This run uses the ASAP7 PDK with modified .lib files. The gates' delay, capacitance and power values were changed, so the results differ from those of the original ASAP7. The other PDK files (.lef, .gds, wire RC) are unchanged.

File: src/rtl/alu_seq.sv
// Registered ALU: 16 single-cycle ops, ADC/SBC, and iterative MUL/MULH/DIVU/REMU
// behind a valid/ready handshake. Flags are {Z,C,S,O}.
module alu_seq #(
  parameter int unsigned WIDTH = 8
) (
  input  logic             clk,
  input  logic             rst,
  input  logic             in_valid,
  output logic             in_ready,
  input  logic [4:0]       mode,
  input  logic             carry_in,
  input  logic [WIDTH-1:0] operand1,
  input  logic [WIDTH-1:0] operand2,
  output logic             out_valid,
  input  logic             out_ready,
  output logic [WIDTH-1:0] result,
  output logic [3:0]       flags,
  output logic             busy
);
  localparam int unsigned SHW = $clog2(WIDTH);
  localparam int unsigned CW  = SHW + 1;

  typedef enum logic [1:0] {IDLE, BUSY, DONE} state_t;

  state_t           state;
  logic [CW-1:0]    cnt;
  logic [CW-1:0]    cnt_n;
  logic [1:0]       op_q;
  logic [WIDTH-1:0] b_q;
  logic [WIDTH-1:0] acc_hi;
  logic [WIDTH-1:0] acc_lo;

  logic             is_iter;
  logic [SHW-1:0]   amt;
  logic [CW-1:0]    amt_inv;
  logic [WIDTH-1:0] ax;
  logic [WIDTH-1:0] ay;
  logic             acin;
  logic             arith;
  logic [WIDTH-1:0] lres;
  logic [WIDTH:0]   asum;
  logic [WIDTH-1:0] alu_res;
  logic [3:0]       alu_flags;

  logic [WIDTH:0]   mul_sum;
  logic [WIDTH:0]   div_rem;
  logic [WIDTH-1:0] div_diff;
  logic             div_ge;
  logic [WIDTH-1:0] hi_n;
  logic [WIDTH-1:0] lo_n;
  logic             mul_ovf;
  logic [WIDTH-1:0] iter_res;
  logic [3:0]       iter_flags;

  assign in_ready = (state == IDLE) || ((state == DONE) && out_ready);
  assign is_iter  = (mode[4:2] == 3'b100);
  assign amt      = operand1[SHW-1:0];
  assign amt_inv  = CW'(WIDTH) - {1'b0, amt};

  // Every add/sub form is X + Y' + cin over WIDTH+1 bits; non-arithmetic ops use lres.
  always_comb begin
    ax    = '0;
    ay    = '0;
    acin  = 1'b0;
    arith = 1'b1;
    lres  = '0;
    case (mode)
      5'h00: begin ax = operand1; ay = operand2; end
      5'h01: begin ax = operand1; ay = ~operand2; acin = 1'b1; end
      5'h07: begin ax = operand2; ay = ~operand1; acin = 1'b1; end
      5'h08: begin ax = operand2; ay = WIDTH'(1); end
      5'h09: begin ax = operand2; ay = ~WIDTH'(1); acin = 1'b1; end
      5'h0F: begin ax = '0; ay = ~operand2; acin = 1'b1; end
      5'h14: begin ax = operand1; ay = operand2; acin = carry_in; end
      5'h15: begin ax = operand1; ay = ~operand2; acin = carry_in; end
      5'h02: begin arith = 1'b0; lres = operand1; end
      5'h04: begin arith = 1'b0; lres = operand1 & operand2; end
      5'h05: begin arith = 1'b0; lres = operand1 | operand2; end
      5'h06: begin arith = 1'b0; lres = operand1 ^ operand2; end
      5'h0A: begin arith = 1'b0; lres = (operand2 << amt) | (operand2 >> amt_inv); end
      5'h0B: begin arith = 1'b0; lres = (operand2 >> amt) | (operand2 << amt_inv); end
      5'h0C: begin arith = 1'b0; lres = operand2 << amt; end
      5'h0D: begin arith = 1'b0; lres = operand2 >> amt; end
      5'h0E: begin arith = 1'b0; lres = $signed(operand2) >>> amt; end
      default: begin arith = 1'b0; lres = operand2; end
    endcase
    asum      = {1'b0, ax} + {1'b0, ay} + {{WIDTH{1'b0}}, acin};
    alu_res   = arith ? asum[WIDTH-1:0] : lres;
    alu_flags = {alu_res == '0,
                 arith & asum[WIDTH],
                 alu_res[WIDTH-1],
                 arith & (ax[WIDTH-1] == ay[WIDTH-1]) & (asum[WIDTH-1] != ax[WIDTH-1])};
  end

  // One iteration step: shift-add multiply (acc_lo holds the multiplier, then the low
  // product) or restoring division (acc_lo shifts the dividend out and quotient bits in).
  always_comb begin
    mul_sum  = {1'b0, acc_hi} + (acc_lo[0] ? {1'b0, b_q} : '0);
    div_rem  = {acc_hi, acc_lo[WIDTH-1]};
    div_ge   = div_rem >= {1'b0, b_q};
    div_diff = div_rem[WIDTH-1:0] - b_q;
    if (!op_q[1]) begin
      hi_n = mul_sum[WIDTH:1];
      lo_n = {mul_sum[0], acc_lo[WIDTH-1:1]};
    end else begin
      hi_n = div_ge ? div_diff : div_rem[WIDTH-1:0];
      lo_n = {acc_lo[WIDTH-2:0], div_ge};
    end
    cnt_n      = cnt + CW'(1);
    mul_ovf    = (hi_n != '0);
    iter_res   = op_q[0] ? hi_n : lo_n;
    iter_flags = {iter_res == '0,
                  ~op_q[1] & mul_ovf,
                  iter_res[WIDTH-1],
                  op_q[1] ? (b_q == '0) : mul_ovf};
  end

  always_ff @(posedge clk) begin
    if (rst) begin
      state     <= IDLE;
      out_valid <= 1'b0;
      busy      <= 1'b0;
      result    <= '0;
      flags     <= '0;
      cnt       <= '0;
      op_q      <= '0;
      b_q       <= '0;
      acc_hi    <= '0;
      acc_lo    <= '0;
    end else if (in_valid && in_ready) begin
      cnt <= '0;
      if (is_iter) begin
        state     <= BUSY;
        busy      <= 1'b1;
        out_valid <= 1'b0;
        op_q      <= mode[1:0];
        b_q       <= operand2;
        acc_hi    <= '0;
        acc_lo    <= operand1;
      end else begin
        state     <= DONE;
        busy      <= 1'b0;
        out_valid <= 1'b1;
        result    <= alu_res;
        flags     <= alu_flags;
      end
    end else begin
      case (state)
        BUSY: begin
          acc_hi <= hi_n;
          acc_lo <= lo_n;
          cnt    <= cnt_n;
          // The final iteration's outcome is registered straight into result/flags.
          if (cnt_n == CW'(WIDTH)) begin
            state     <= DONE;
            busy      <= 1'b0;
            out_valid <= 1'b1;
            result    <= iter_res;
            flags     <= iter_flags;
          end
        end
        DONE: begin
          if (out_ready) begin
            state     <= IDLE;
            out_valid <= 1'b0;
          end
        end
        default: ;
      endcase
    end
  end
endmodule

File: config.mk
export PLATFORM = asap7
export DESIGN_NAME = alu_seq
export DESIGN_NICKNAME = d
export VERILOG_FILES = /design/src/rtl/alu_seq.sv
export SDC_FILE = /design/constraint.sdc
export NUM_CORES = 1
export LEC_CHECK = 0
export BUFFER_PORTS_ARGS = -buffer_cell BUFx3_ASAP7_75t_R
export CORE_MARGIN = 1.2
export CORE_UTILIZATION = 35
export CORNER = WC
export CTS_BUF_LIST = BUFx4_ASAP7_75t_R BUFx8_ASAP7_75t_R BUFx16f_ASAP7_75t_R
export CTS_CLUSTER_SIZE = 10
export DETAILED_ROUTE_END_ITERATION = 10
export PLACE_DENSITY = 0.61
export SLEW_MARGIN = 10
export SYNTH_ARGS = -nofsm -noshare
export SYNTH_HDL_FRONTEND = slang
export SYNTH_SLANG_ARGS = --single-unit
export WC_NLDM_LIB_FILES = /design/modified/asap7sc7p5t_AO_RVT_SS_nldm_211120.lib /design/modified/asap7sc7p5t_INVBUF_RVT_SS_nldm_220122.lib /design/modified/asap7sc7p5t_OA_RVT_SS_nldm_211120.lib /design/modified/asap7sc7p5t_SIMPLE_RVT_SS_nldm_211120.lib /design/modified/asap7sc7p5t_SEQ_RVT_SS_nldm_220123.lib
File: constraint.sdc
# times in ps, capacitances in fF
create_clock -name clk -period 680 [get_ports clk]
set_clock_uncertainty 10 [all_clocks]
set_input_delay 68 -clock clk [delete_from_list [all_inputs] [get_ports clk]]
set_output_delay 68 -clock clk [all_outputs]
set_load 5 [all_outputs]
File: asap7_excerpts/config.mk
# Some lines of asap7/config.mk
# A value set with ?= is a default, which the design's own settings replace.
export DONT_USE_CELLS          = *x1p*_ASAP7* *xp*_ASAP7*
export DONT_USE_CELLS          += SDF* ICG*
export PLACE_DENSITY ?= 0.60
export MIN_ROUTING_LAYER       ?= M2
export MIN_CLK_ROUTING_LAYER   ?= M4
export MAX_ROUTING_LAYER       ?= M7
File: asap7_excerpts/tech.lef
# Some lines of asap7/lef/asap7_tech_1x_201209.lef
LAYER M1
  TYPE ROUTING ;
  DIRECTION VERTICAL ;
  PITCH 0.036 ;
  WIDTH 0.018 ;
END M1
LAYER M2
  TYPE ROUTING ;
  DIRECTION HORIZONTAL ;
  WIDTH 0.018 ;
  PITCH 0.045 0.036 ;
END M2
LAYER M3
  TYPE ROUTING ;
  DIRECTION VERTICAL ;
  PITCH 0.036 ;
  WIDTH 0.018 ;
END M3
LAYER M4
  TYPE ROUTING ;
  DIRECTION HORIZONTAL ;
  PITCH 0.048 ;
  WIDTH 0.024 ;
END M4
LAYER M5
  TYPE ROUTING ;
  DIRECTION VERTICAL ;
  PITCH 0.048 ;
  WIDTH 0.024 ;
END M5
LAYER M6
  TYPE ROUTING ;
  DIRECTION HORIZONTAL ;
  PITCH 0.064 ;
  WIDTH 0.032 ;
END M6
LAYER M7
  TYPE ROUTING ;
  DIRECTION VERTICAL ;
  PITCH 0.064 ;
  WIDTH 0.032 ;
  TYPE ROUTING ;
  DIRECTION VERTICAL ;
END M7
# Some lines of asap7/lef/asap7sc7p5t_28_R_1x_220121a.lef
SITE asap7sc7p5t
  CLASS CORE ;
  SIZE 0.054 BY 0.270 ;
END asap7sc7p5t
File: asap7_excerpts/setRC.tcl
# Some lines of asap7/setRC.tcl
# Resistance in kohm and capacitance in fF, per um of wire. Final timing uses extracted values instead.
set_layer_rc -layer M2 -resistance 4.62311E-02 -capacitance 1.84542E-01
set_layer_rc -layer M3 -resistance 3.63251E-02 -capacitance 1.53955E-01
set_layer_rc -layer M4 -resistance 2.03083E-02 -capacitance 1.89434E-01
set_layer_rc -layer M5 -resistance 1.93005E-02 -capacitance 1.71593E-01
set_layer_rc -layer M6 -resistance 1.18619E-02 -capacitance 1.76146E-01
set_layer_rc -layer M7 -resistance 1.25311E-02 -capacitance 1.47030E-01
set_wire_rc -signal -resistance 3.23151E-02 -capacitance 1.73323E-01
set_wire_rc -clock -resistance 5.13971E-02 -capacitance 1.44549E-01
File: asap7_excerpts/modified/cells.lib
/* modified .lib (not the original values) */
/* An excerpt, not the whole library; the values are the modified ones that the flow read. It holds,
   for a selection of cell families, the type with the most total area after synthesis of the first
   run. It also covers part of the worst setup path after synthesis of the first run. Delay tables
   are given for some arcs of that path, cut to the rows and columns near its slews and loads. Where
   several tables fit an arc's edges, the slowest sets its delay; tables that set no delay on this
   path are left out. Further tables are examples, with their first few index points only. Units and
   nominal conditions, the same in each file, are given once. Other cells, attributes and tables are
   omitted. */
/* /design/modified/asap7sc7p5t_AO_RVT_SS_nldm_211120.lib (modified) */
library (asap7sc7p5t_AO_RVT_SS_nldm_211120) {
  delay_model : table_lookup;
  capacitive_load_unit (1,ff);
  leakage_power_unit : "1pW";
  time_unit : "1ps";
  voltage_unit : "1V";
  input_threshold_pct_fall : 50;
  input_threshold_pct_rise : 50;
  nom_voltage : 0.63;
  output_threshold_pct_fall : 50;
  output_threshold_pct_rise : 50;
  slew_lower_threshold_pct_fall : 10;
  slew_lower_threshold_pct_rise : 10;
  slew_upper_threshold_pct_fall : 90;
  slew_upper_threshold_pct_rise : 90;
  lu_table_template (delay_template_7x7_x1) {
    variable_1 : input_net_transition;
    variable_2 : total_output_net_capacitance;
  }
  cell (AO21x1_ASAP7_75t_R) {
    area : 0.08748;
    leakage_power () {
      value : 1531.75;
    }
    pin (Y) {
      direction : output;
      function : "(A1 * A2) + (B)";
      timing () {
        related_pin : "B";
        timing_sense : positive_unate;
        timing_type : combinational;
        when : "(!A1 * A2)";
        cell_fall (delay_template_7x7_x1) {
          index_1 ("10, 20");
          index_2 ("0.72, 1.44");
          values ( \
            "22.7895, 26.0247", \
            "24.4305, 27.6737" \
          );
        }
      }
    }
    pin (A1) {
      direction : input;
      capacitance : 0.473346;
    }
    pin (A2) {
      direction : input;
      capacitance : 0.485992;
    }
    pin (B) {
      direction : input;
      capacitance : 0.48681;
    }
  }
}
/* /design/modified/asap7sc7p5t_INVBUF_RVT_SS_nldm_220122.lib (modified) */
library (asap7sc7p5t_INVBUF_RVT_SS_nldm_211120) {
  lu_table_template (delay_template_7x7_x1) {
    variable_1 : input_net_transition;
    variable_2 : total_output_net_capacitance;
  }
  cell (BUFx2_ASAP7_75t_R) {
    area : 0.0729;
    leakage_power () {
      value : 1489.86;
    }
    pin (Y) {
      direction : output;
      function : "A";
      timing () {
        related_pin : "A";
        timing_sense : positive_unate;
        timing_type : combinational;
        cell_fall (delay_template_7x7_x1) {
          index_1 ("10, 20, 40");
          index_2 ("1.44, 2.88");
          values ( \
            "34.9172, 40.4295", \
            "39.2205, 44.7523", \
            "47.5871, 53.1281" \
          );
        }
      }
    }
    pin (A) {
      direction : input;
      capacitance : 0.58754;
    }
  }
  cell (INVx1_ASAP7_75t_R) {
    area : 0.04374;
    leakage_power () {
      value : 912.234;
    }
    pin (Y) {
      direction : output;
      function : "!A";
      timing () {
        related_pin : "A";
        timing_sense : negative_unate;
        timing_type : combinational;
        cell_fall (delay_template_7x7_x1) {
          index_1 ("20, 40, 80");
          index_2 ("0.72, 1.44, 2.88, 5.76");
          values ( \
            "12.1224, 15.7095, 22.0754, 34.7796", \
            "16.3462, 21.4155, 29.051, 41.744", \
            "22.0444, 29.352, 40.0653, 55.823" \
          );
        }
      }
    }
    pin (A) {
      direction : input;
      capacitance : 0.567191;
    }
  }
}
/* /design/modified/asap7sc7p5t_OA_RVT_SS_nldm_211120.lib (modified) */
library (asap7sc7p5t_OA_RVT_SS_nldm_211120) {
  lu_table_template (delay_template_7x7_x1) {
    variable_1 : input_net_transition;
    variable_2 : total_output_net_capacitance;
  }
  power_lut_template (power_template_7x7_x1) {
    variable_1 : input_transition_time;
    variable_2 : total_output_net_capacitance;
  }
  cell (OA211x2_ASAP7_75t_R) {
    area : 0.11664;
    leakage_power () {
      value : 2761.01;
    }
    pin (Y) {
      direction : output;
      function : "(A1 * B * C) + (A2 * B * C)";
      timing () {
        related_pin : "A2";
        timing_sense : positive_unate;
        timing_type : combinational;
        cell_fall (delay_template_7x7_x1) {
          index_1 ("5, 10, 20");
          index_2 ("1.44, 2.88");
          values ( \
            "41.3661, 46.5691", \
            "42.5055, 47.7039", \
            "44.5849, 49.7709" \
          );
        }
      }
      internal_power () {
        related_pin : "C";
        when : "(!A1 * A2 * B)";
        rise_power (power_template_7x7_x1) {
          index_1 ("5, 10, 20");
          index_2 ("1.44, 2.88");
          values ( \
            "0.180255, 0.184979", \
            "0.179407, 0.184145", \
            "0.177915, 0.183029" \
          );
        }
      }
    }
    pin (A1) {
      direction : input;
      capacitance : 0.389165;
    }
    pin (A2) {
      direction : input;
      capacitance : 0.414007;
    }
    pin (B) {
      direction : input;
      capacitance : 0.31385;
    }
    pin (C) {
      direction : input;
      capacitance : 0.322634;
    }
  }
}
/* /design/modified/asap7sc7p5t_SIMPLE_RVT_SS_nldm_211120.lib (modified) */
library (asap7sc7p5t_SIMPLE_RVT_SS_nldm_211120) {
  lu_table_template (delay_template_7x7_x1) {
    variable_1 : input_net_transition;
    variable_2 : total_output_net_capacitance;
  }
  power_lut_template (power_template_7x7_x1) {
    variable_1 : input_transition_time;
    variable_2 : total_output_net_capacitance;
  }
  cell (AND2x2_ASAP7_75t_R) {
    area : 0.08748;
    leakage_power () {
      value : 2303.63;
    }
    pin (Y) {
      direction : output;
      function : "(A * B)";
      timing () {
        related_pin : "B";
        timing_sense : positive_unate;
        timing_type : combinational;
        cell_rise (delay_template_7x7_x1) {
          index_1 ("20, 40, 80, 160");
          index_2 ("1.44, 2.88, 5.76");
          values ( \
            "31.5479, 36.9877, 46.6022", \
            "37.5883, 43.006, 52.5994", \
            "46.4339, 52.0115, 61.7889", \
            "58.5948, 64.3978, 74.0093" \
          );
        }
      }
    }
    pin (A) {
      direction : input;
      capacitance : 0.425121;
    }
    pin (B) {
      direction : input;
      capacitance : 0.465869;
    }
  }
  cell (FAx1_ASAP7_75t_R) {
    area : 0.20412;
    leakage_power () {
      value : 2241.77;
    }
    pin (CON) {
      direction : output;
      function : "(!A * !B) + (!A * !CI) + (!B * !CI)";
      timing () {
        related_pin : "CI";
        timing_sense : negative_unate;
        timing_type : combinational;
        when : "(A * !B)";
        cell_fall (delay_template_7x7_x1) {
          index_1 ("10, 20");
          index_2 ("1.44, 2.88");
          values ( \
            "17.7339, 25.8612", \
            "19.761, 27.8893" \
          );
        }
      }
    }
    pin (SN) {
      direction : output;
      function : "(A * B * !CI) + (A * !B * CI) + (!A * B * CI) + (!A * !B * !CI)";
    }
    pin (A) {
      direction : input;
      capacitance : 2.15222;
    }
    pin (B) {
      direction : input;
      capacitance : 2.35491;
    }
    pin (CI) {
      direction : input;
      capacitance : 1.78701;
    }
  }
  cell (NAND2x1_ASAP7_75t_R) {
    area : 0.08748;
    leakage_power () {
      value : 1111.69;
    }
    pin (Y) {
      direction : output;
      function : "(!A) + (!B)";
      timing () {
        related_pin : "B";
        timing_sense : negative_unate;
        timing_type : combinational;
        cell_rise (delay_template_7x7_x1) {
          index_1 ("20, 40");
          index_2 ("5.76, 11.52, 23.04");
          values ( \
            "31.8512, 55.0846, 101.461", \
            "36.4318, 59.6032, 106.049" \
          );
        }
      }
      internal_power () {
        related_pin : "B";
        rise_power (power_template_7x7_x1) {
          index_1 ("5, 10");
          index_2 ("0.72, 1.44, 2.88");
          values ( \
            "0.116125, 0.119758, 0.1224", \
            "0.111356, 0.115904, 0.119054" \
          );
        }
      }
    }
    pin (A) {
      direction : input;
      capacitance : 1.04514;
    }
    pin (B) {
      direction : input;
      capacitance : 1.04462;
    }
  }
  cell (NOR2x1_ASAP7_75t_R) {
    area : 0.08748;
    leakage_power () {
      value : 1474.26;
    }
    pin (Y) {
      direction : output;
      function : "(!A * !B)";
      timing () {
        related_pin : "A";
        timing_sense : negative_unate;
        timing_type : combinational;
        cell_rise (delay_template_7x7_x1) {
          index_1 ("5, 10, 20");
          index_2 ("0.72, 1.44");
          values ( \
            "11.853, 15.8056", \
            "13.2403, 17.2222", \
            "15.6419, 19.6535" \
          );
        }
      }
    }
    pin (A) {
      direction : input;
      capacitance : 0.883793;
    }
    pin (B) {
      direction : input;
      capacitance : 0.898315;
    }
  }
  cell (OR3x1_ASAP7_75t_R) {
    area : 0.08748;
    leakage_power () {
      value : 973.409;
    }
    pin (Y) {
      direction : output;
      function : "(A) + (B) + (C)";
      timing () {
        related_pin : "A";
        timing_sense : positive_unate;
        timing_type : combinational;
        cell_rise (delay_template_7x7_x1) {
          index_1 ("5, 10");
          index_2 ("0.72, 1.44");
          values ( \
            "12.513, 15.683", \
            "13.6474, 16.833" \
          );
        }
      }
    }
    pin (A) {
      direction : input;
      capacitance : 0.549179;
    }
    pin (B) {
      direction : input;
      capacitance : 0.510903;
    }
    pin (C) {
      direction : input;
      capacitance : 0.511424;
    }
  }
  cell (XNOR2x2_ASAP7_75t_R) {
    area : 0.16038;
    leakage_power () {
      value : 2459.97;
    }
    pin (Y) {
      direction : output;
      function : "(A * B) + (!A * !B)";
      timing () {
        related_pin : "B";
        timing_sense : negative_unate;
        timing_type : combinational;
        when : "!A";
        cell_fall (delay_template_7x7_x1) {
          index_1 ("10, 20");
          index_2 ("1.44, 2.88, 5.76");
          values ( \
            "48.6973, 53.8579, 62.1661", \
            "51.4754, 56.6255, 64.9462" \
          );
        }
      }
    }
    pin (A) {
      direction : input;
      capacitance : 0.983388;
    }
    pin (B) {
      direction : input;
      capacitance : 0.936082;
    }
  }
}
/* /design/modified/asap7sc7p5t_SEQ_RVT_SS_nldm_220123.lib (modified) */
library (asap7sc7p5t_SEQ_RVT_SS_nldm_220123) {
  lu_table_template (delay_template_7x7) {
    variable_1 : input_net_transition;
    variable_2 : total_output_net_capacitance;
  }
  power_lut_template (passive_power_template_7x1) {
    variable_1 : input_transition_time;
  }
  cell (DFFHQNx1_ASAP7_75t_R) {
    area : 0.2916;
    leakage_power () {
      value : 2959.35;
    }
    pin (QN) {
      direction : output;
      function : "IQN";
      timing () {
        related_pin : "CLK";
        timing_sense : non_unate;
        timing_type : rising_edge;
        cell_rise (delay_template_7x7) {
          index_1 ("5, 10, 20");
          index_2 ("1.44, 2.88, 5.76");
          values ( \
            "53.5743, 62.3328, 77.1106", \
            "54.8355, 63.5981, 78.3734", \
            "57.4083, 66.1676, 80.9487" \
          );
        }
      }
    }
    pin (CLK) {
      direction : input;
      capacitance : 0.388575;
      internal_power () {
        when : "(!D * !QN)";
        fall_power (passive_power_template_7x1) {
          index_1 ("5, 10, 20");
          values ( \
            "0.32945, 0.327915, 0.324924" \
          );
        }
      }
    }
    pin (D) {
      direction : input;
      capacitance : 0.456512;
    }
    ff (IQN,IQNN) {
      clocked_on : "CLK";
      next_state : "!D";
    }
  }
}
The following results are with the modified .lib, not the original.
Use of the excerpt's cells after synthesis of the first run
{"cell_type": "DFFHQNx1", "count": 44, "area_um2": 12.830}
{"cell_type": "OA211x2", "count": 59, "area_um2": 6.882}
{"cell_type": "NAND2x1", "count": 67, "area_um2": 5.861}
{"cell_type": "AO21x1", "count": 61, "area_um2": 5.336}
{"cell_type": "BUFx2", "count": 69, "area_um2": 5.030}
{"cell_type": "AND2x2", "count": 50, "area_um2": 4.374}
{"cell_type": "OR3x1", "count": 42, "area_um2": 3.674}
{"cell_type": "XNOR2x2", "count": 20, "area_um2": 3.208}
{"cell_type": "INVx1", "count": 61, "area_um2": 2.668}
{"cell_type": "NOR2x1", "count": 29, "area_um2": 2.537}
{"cell_type": "FAx1", "count": 9, "area_um2": 1.837}
{"cell_type": "other types (32)", "count": 272, "area_um2": 32.484}
{"cell_type": "total", "count": 783, "area_um2": 86.722}

Cell delays on the worst setup path before layout of the first run
No wires, ideal clock.
{"block": "synth_path_start", "path_type": "reg-to-reg", "launch_clock_arrival_ps": 0.0}
{"cell_type": "DFFHQNx1", "arc": "CLK->QN", "edge_in_out": "rise->rise", "in_slew_ps": 0.0, "fanout": 6, "output_load_fF": 3.07, "arc_delay_ps": 62.0}
{"cell_type": "INVx1", "arc": "A->Y", "edge_in_out": "rise->fall", "in_slew_ps": 43.0, "fanout": 3, "output_load_fF": 1.27, "arc_delay_ps": 20.8}
{"cell_type": "AND2x2", "arc": "A->Y", "edge_in_out": "fall->fall", "in_slew_ps": 21.4, "fanout": 1, "output_load_fF": 1.79, "arc_delay_ps": 35.1}
{"cell_type": "FAx1", "arc": "CI->CON", "edge_in_out": "fall->rise", "in_slew_ps": 16.5, "fanout": 2, "output_load_fF": 1.70, "arc_delay_ps": 27.7}
{"cell_type": "INVx1", "arc": "A->Y", "edge_in_out": "rise->fall", "in_slew_ps": 52.7, "fanout": 2, "output_load_fF": 2.91, "arc_delay_ps": 32.7}
{"cell_type": "FAx1", "arc": "CI->CON", "edge_in_out": "fall->rise", "in_slew_ps": 36.5, "fanout": 3, "output_load_fF": 1.93, "arc_delay_ps": 33.3}
{"cell_type": "AND2x2", "arc": "B->Y", "edge_in_out": "rise->rise", "in_slew_ps": 56.3, "fanout": 1, "output_load_fF": 0.41, "arc_delay_ps": 37.3}
{"cell_type": "AO221x1", "arc": "C->Y", "edge_in_out": "rise->rise", "in_slew_ps": 12.4, "fanout": 3, "output_load_fF": 2.24, "arc_delay_ps": 26.9}
{"cell_type": "AND3x1", "arc": "C->Y", "edge_in_out": "rise->rise", "in_slew_ps": 29.3, "fanout": 1, "output_load_fF": 0.48, "arc_delay_ps": 35.8}
{"cell_type": "AO21x1", "arc": "B->Y", "edge_in_out": "rise->rise", "in_slew_ps": 17.4, "fanout": 1, "output_load_fF": 1.13, "arc_delay_ps": 18.8}
{"cell_type": "MAJx2", "arc": "C->Y", "edge_in_out": "rise->rise", "in_slew_ps": 16.7, "fanout": 1, "output_load_fF": 1.78, "arc_delay_ps": 23.8}
{"cell_type": "FAx1", "arc": "CI->CON", "edge_in_out": "rise->fall", "in_slew_ps": 14.6, "fanout": 3, "output_load_fF": 1.98, "arc_delay_ps": 21.7}
{"cell_type": "NAND2x1", "arc": "B->Y", "edge_in_out": "fall->rise", "in_slew_ps": 38.2, "fanout": 10, "output_load_fF": 6.14, "arc_delay_ps": 37.5}
{"cell_type": "AND2x2", "arc": "A->Y", "edge_in_out": "rise->rise", "in_slew_ps": 62.5, "fanout": 1, "output_load_fF": 0.94, "arc_delay_ps": 37.9}
{"cell_type": "XNOR2x2", "arc": "B->Y", "edge_in_out": "rise->fall", "in_slew_ps": 15.7, "fanout": 1, "output_load_fF": 0.49, "arc_delay_ps": 46.9}
{"cell_type": "AO21x1", "arc": "A2->Y", "edge_in_out": "fall->fall", "in_slew_ps": 13.5, "fanout": 3, "output_load_fF": 1.40, "arc_delay_ps": 24.6}
{"cell_type": "OA21x2", "arc": "A2->Y", "edge_in_out": "fall->fall", "in_slew_ps": 15.6, "fanout": 2, "output_load_fF": 0.90, "arc_delay_ps": 31.5}
{"cell_type": "AND2x2", "arc": "B->Y", "edge_in_out": "fall->fall", "in_slew_ps": 13.4, "fanout": 1, "output_load_fF": 0.49, "arc_delay_ps": 27.1}
{"cell_type": "AO21x1", "arc": "B->Y", "edge_in_out": "fall->fall", "in_slew_ps": 10.8, "fanout": 1, "output_load_fF": 0.41, "arc_delay_ps": 21.5}
{"cell_type": "OA211x2", "arc": "A2->Y", "edge_in_out": "fall->fall", "in_slew_ps": 9.1, "fanout": 1, "output_load_fF": 0.59, "arc_delay_ps": 39.2}
{"cell_type": "BUFx2", "arc": "A->Y", "edge_in_out": "fall->fall", "in_slew_ps": 17.1, "fanout": 1, "output_load_fF": 0.45, "arc_delay_ps": 34.2}
{"block": "synth_path_end", "arrival_ps": 676.4, "required_ps": 663.8, "path_slack_ps": -12.6}

The following results are with the modified .lib, not the original.
==> qor.txt, run 1 <==
Status: finished, final reports clean
RSZ-0062 raised after global routing: true
Final wirelength: 2.20 mm
DR vias/cell: 8.29
Sw Share: 41.5%
CTS max path bufs: 2
Clk pwr share: 16.9%
Area Overhead vs Synth: 3.97%
Worst Path Buf+Inv: 3
CORE AREA: 241 sq um
Slowest cell on crit path: DFFHQNx1
Routed Antenna Nets: 0
CP Cell Sequence: INVx2 > AND2x4 > FAx1 > INVx2 > FAx1 > AND2x2 > AO221x1 > AND3x1 > AO21x1 > MAJx2 > FAx1 > NAND2x1 > NAND2x1 > OA21x2 > OA21x2 > INVx2 > AO21x1 > OR5x1 > OR5x1 > AO21x1 > OAI21x1
HP Class: input port to flip-flop
Highest Signal Layer: M5
Number of diodes: 0
DR vias: 7,383
Pre-Repair DR Iteration Count: 4
Initial core utilization: 36.0%
Die Y-Extent: 18.1 um
GR Util All Layers: 7.73%
Clock latency on the worst-skew pair: 102 ps
Post-synth top area cell: DFFHQNx1
Final Max Tran Viols: 0
Leakage: 1160 nW
Number of max-cap violations: 0
Number of CTS-inserted buffers: 5
Critical Path AT: 740 ps
Post-synth design cell area: 86.7 sq um
Post-synth top cells: BUFx2, NAND2x1, AO21x1, INVx1, OA211x2
Largest net degree at the start of global routing: 34
PD cells: 1840 mW/mm^2
CTS tree: done
Num Clock Sinks: 44
Post-DP HPWL: 1.70 mm
Most frequent cell after synthesis: BUFx2
Final-layout fill cell count: 1,194
Final Cycle Share: 97.9%
Final Hold Violating Endpoints: 0
Wire length on M2: 917 um
M4 Routed Length: 224 um
Sequential Power Share: 30.1%
Die area: 329 sq um
M3 routed WL: 1.03 mm
Register area share after synthesis: 14.8%
Synth warn: 1
Syn Area/Cell: 0.111 sq um
Root Driver: BUFx4
Worst slew pin tran: 226 ps
Logic pwr share: 53.0%
Slew margin rel.: 29.2%
Hold Buf Count CTS: 0
I/O pins: 41
Crit path launch type: flip-flop
GRT Residual Overflow: 0
Yosys reg bits: 44
Final worst setup slack: 14.3 ps
Synth Instances: 783
Routed len/inst: 2.47 um
Internal power: 0.0958 mW
Row cnt: 57
Place WS: 7.21 ps
Nets: 811
Syn nets: 818
Reg clk slew, reported paths: 45 ps
CP Capture Type: flip-flop
Final setup fails: 0
WS Path Type: flip-flop to flip-flop
Fmax: 1500 MHz
Routability cong.: 0.610
Max IR drop VDD: 0.984 mV
Crit Path Max Fanout: 5
Port Buffer Count: 40
1st-iter DRT viols: 277
Top delay family on crit path: simple AND/OR/NAND/NOR gates
Switch Pwr: 0.0688 mW
First-pass GRT wire length: 3.30 mm
Share of layout cells above drive strength 1: 39.5%
Area fraction of the dominant cell type after synthesis: 14.8%
Synth area leaders: DFFHQNx1, OA211x2, NAND2x1
Top FF cell, synth: DFFHQNx1
H-tree depth: 2
Clock period minus worst slack: 666 ps
DRC Markers: 0
Synth cell types: 43
Critical path's largest stage delay: 66 ps
Setup TNS: 0 ps
Chip width: 18.1 um
CP Data Required Time: 754 ps
FFs w/ async S/R, synth: 0%
Vias in the first global route: 6,060
-- cell usage in the layout (no fill, tap or decap), drive strengths merged --
cell type / n
XNOR2: 21
OA33: 2
AND5: 6
OAI21: 19
AO221: 15
MAJ: 9
AO22: 6
OR2: 21
OAI22: 3
AOI221: 2
OA221: 1
OA21: 55
NOR3: 1
OA22: 2
AO32: 7
OR3: 42
INV: 65
AND2: 51
FA: 9
DFFHQN: 44
NAND2: 68
AO21: 61
OA211: 59
AO31: 3
NOR2: 29
AND3: 20
AOI22: 5
AO222: 4
OA31: 1
AND4: 12
XOR2: 5
OR5: 7
NAND3: 3
BUF: 67
AO211: 1
AOI21: 19
AOI211: 12
OR4: 20
-- cells by family after synthesis --
family / synth area share, %
xor gates and xnor gates: 4.83
adders and majority gates: 3.48
and+or+nand+nor: 29.5
DFF: 14.8
buffers and inverters: 10.0
AOI/OAI and AO/OA: 37.4
-- worst reg2reg max path: stages, from the launching register on --
cell and delay (ps):
DFFHQNx1 66, INVx2 16, AND2x4 28, FAx1 21, INVx2 21, FAx1 23
AND2x2 37, AO221x1 40, AND3x1 28, AO21x1 25, MAJx2 29, FAx1 44
NAND2x1 32, NAND2x1 17, OA21x2 27, OA21x2 29, INVx2 11, AO21x1 23
OR5x1 47, OR5x1 41, AO21x1 24, OAI21x1 9
-- layer usage --
metal	vias to the layer above	GRT usage (%)
M7	-	0
M6	0	0
M5	0	0.966
M4	29	1.53
M3	466	14.7
M2	4095	20.4
M1	2793	-
-- registers in the layout, summed over array words and instances, names as in the netlist --
signal     flops
cnt            4
b_q            8
op_q           2
busy           1
out_valid      1
state          1
acc_hi         8
acc_lo         8
result         7
flags          4
-- worst paths after layout --
check | startpoint | end | slack [ps] | depth (start not counted)
hold / removal | rst | acc_hi[0] | 5 | 2
hold reg to reg | cnt[2] | cnt[2] | 42 | 1
setup reg to reg | b_q[0] | flags[3] | 14 | 21
setup / recovery | b_q[0] | flags[3] | 14 | 21
-- stage by stage --
stage	area (sq um)	instances	util, %	hold WS, ps	power (mW)
2_1_floorplan	86.8	783	-	41.7	0.126
3_3_place_gp	89.0	878	36.9	42.8	0.138
3_5_place_dp	89.0	878	36.9	43.2	0.138
4_1_cts	89.7	886	37.2	1.10	0.165
5_1_grt	90.2	891	37.4	3.70	0.172
6_report	90.2	891	37.4	4.88	0.166
-- power groups by stage --
stage | combinational, mW | clock (mW) | sequential, mW
after global routing | 0.0915 | 0.0299 | 0.0501
final | 0.0878 | 0.0280 | 0.0499
after global placement | 0.0862 | 0 | 0.0519
after detailed placement | 0.0863 | 0 | 0.0518
after CTS | 0.0864 | 0.0287 | 0.0499
after floorplan | 0.0745 | 0 | 0.0510
-- layout make-up --
cell class | count | area [sq um] | share of cell area [%]
clock inverters | 3 | 0.175 | 0.194
inverters | 62 | 2.77 | 3.07
clock buffers | 5 | 0.510 | 0.566
flip-flops and latches | 44 | 12.8 | 14.2
multi-input cells | 601 | 65.4 | 72.5
repair buffers | 62 | 5.15 | 5.71
well taps | 114 | 3.32 | 3.69
-- timing repair --
item,4_1_cts,5_1_grt
endpoints found under the setup margin,1,4
pin swaps,1,12
gates resized for setup,0,2
gates cloned,0,1
setup buffers,0,4
(Power assumes the default switching activity.)
==> run 2: changes to the inputs <==
--- a/config.mk
+++ b/config.mk
@@ -7,12 +7,12 @@
 export LEC_CHECK = 0
 export BUFFER_PORTS_ARGS = -buffer_cell BUFx3_ASAP7_75t_R
 export CORE_MARGIN = 1.2
-export CORE_UTILIZATION = 35
+export CORE_UTILIZATION = 24
 export CORNER = WC
 export CTS_BUF_LIST = BUFx4_ASAP7_75t_R BUFx8_ASAP7_75t_R BUFx16f_ASAP7_75t_R
 export CTS_CLUSTER_SIZE = 10
 export DETAILED_ROUTE_END_ITERATION = 10
-export PLACE_DENSITY = 0.61
+export PLACE_DENSITY = 0.47
 export SLEW_MARGIN = 10
 export SYNTH_ARGS = -nofsm -noshare
 export SYNTH_HDL_FRONTEND = slang
==> constraint.sdc (replaced) <==
# times in ps, capacitances in fF
create_clock -name clk -period 760 [get_ports clk]
set_clock_uncertainty 10 [all_clocks]
set_input_delay 76 -clock clk [delete_from_list [all_inputs] [get_ports clk]]
set_output_delay 76 -clock clk [all_outputs]
set_load 5 [all_outputs]
The following results are with the modified .lib, not the original.
==> run 2 against run 1 <==
Die area increased by 39%. Utilization is 12 points lower. Sequential power decreased by 9.6%. Flip-flop and latch count unchanged. Combinational power fell by 12%. Critical path depth shrank 2. Hold slack gained 7.6 ps.
==> qor.txt, run 2 (same netlist as run 1, synthesis figures left out) <==
Top delay family on crit path: simple AND/OR/NAND/NOR gates
Area after DPL: 88.6 sq um
Critical path's largest stage delay: 75 ps
Die Y-Extent: 21.4 um
Final setup fails: 0
Wire length on M2: 1.09 mm
Initial core utilization: 24.6%
Fin area: 89.3 sq um
# resized after CTS: 0
Post-DP HPWL: 1.88 mm
Hold Buf Count CTS: 0
DR vias: 7,300
Worst Path Buf+Inv: 2
Reg2reg start: b_q[0]
Critical Path AT: 806 ps
Number of max-cap violations: 0
Status: finished, final reports clean
CTS tree: done
PD cells: 1650 mW/mm^2
1st-iter DRT viols: 194
Number of CTS-inserted buffers: 5
GRT Residual Overflow: 0
Die area: 458 sq um
CTS max path bufs: 2
I/O pins: 41
Root Driver: BUFx4
Row cnt: 69
Chip width: 21.4 um
M4 Routed Length: 208 um
RSZ-0062 raised after global routing: false
Vias in the first global route: 6,358
Slowest cell on crit path: DFFHQNx1
Largest net degree at the start of global routing: 42
HP Class: input port to flip-flop
Crit path launch type: flip-flop
Port Buffer Count: 40
Final Max Tran Viols: 0
CP Data Required Time: 851 ps
Nets: 793
Highest Signal Layer: M5
Routed len/inst: 2.75 um
WS Path Type: flip-flop to flip-flop
Pre-Repair DR Iteration Count: 4
GR Util All Layers: 6.36%
CP Capture Type: flip-flop
First-pass GRT wire length: 3.70 mm
Final wirelength: 2.47 mm
Commonest cells after routing, fill and taps aside: NAND2x1, INVx1, AO21x1
DR vias/cell: 8.15
Setup TNS: 0 ps
Max IR drop VDD: 0.491 mV
Leakage: 1130 nW
Num Clock Sinks: 44
Crit Path Max Fanout: 10
CP Cell Sequence: INVx1 > AND2x2 > FAx1 > INVx1 > FAx1 > AND2x2 > AO221x1 > AND3x1 > AO21x1 > MAJx2 > FAx1 > NAND2x1 > AND3x1 > XNOR2x2 > AO21x1 > OA21x2 > OR2x2 > OA211x2 > OA21x2
Final Hold Violating Endpoints: 0
Top Registers: acc_hi (8), acc_lo (8), b_q (8)
Routability cong.: 0.584
Worst slew pin tran: 235 ps
DRC Markers: 0
Share of layout cells above drive strength 1: 37.7%
CP most frequent cell: FAx1
Clock period minus worst slack: 716 ps
Reg clk slew, reported paths: 43 ps
Clock latency on the worst-skew pair: 103 ps
M3 routed WL: 1.13 mm
Slew margin rel.: 26.6%
Area Overhead vs Synth: 2.93%
Fmax: 1400 MHz
Number of diodes: 0
CP startpoint: b_q[0]
Hold_sp: rst
H-tree depth: 2
Routed Antenna Nets: 0
Most common cell after layout, fill and taps aside: NAND2x1
CORE AREA: 353 sq um
Post-CTS Setup Inserts: 0
Final Cycle Share: 94.2%
## run 2: worst paths after layout
path / endpoint / slack [ps] / cells past startpoint
worst max-delay path: result[5] / 44 / 19
worst min-delay path: acc_lo[7] / 12 / 2
worst max register to register: result[5] / 44 / 19
worst min register to register: cnt[2] / 43 / 1
## run 2: cell type report
cell class                      instances  area [sq um]
Sequential cell                        44          12.8
Tap cell                              138          4.02
Fill cell                            1673           264
Timing Repair Buffer                   45          3.86
Clock buffer                            5         0.510
Clock inverter                          2         0.102
Inverter                               62          2.73
Multi-Input combinational cell        600          65.2
## run 2: power breakdown
group          internal, mW  switching [mW]  total, mW
Combinational        0.0340          0.0423     0.0773
Sequential           0.0420         0.00300     0.0451
Clock               0.00830          0.0164     0.0247
## run 2: metal layers
layer / up-vias / global-route usage [%]
M5: 0 / 1.05
M7: - / 0
M1: 2754 / -
M2: 4118 / 16.7
M4: 28 / 1.20
M6: 0 / 0
M3: 400 / 11.9
## run 2: through the flow
stage / setup slack [ps] / instances / power (mW) / hold slack [ps] / utilization, %
final: 44.4 / 896 / 0.147 / 12.5 / 25.3
after CTS: 43.1 / 896 / 0.148 / 8.08 / 25.3
after global placement: 56.3 / 889 / 0.124 / 42.7 / 25.1
after floorplan: 67.4 / 783 / 0.112 / 41.7 / -
after global routing: 18.6 / 896 / 0.154 / 8.38 / 25.3
after detailed placement: 49.7 / 889 / 0.124 / 43.6 / 25.1
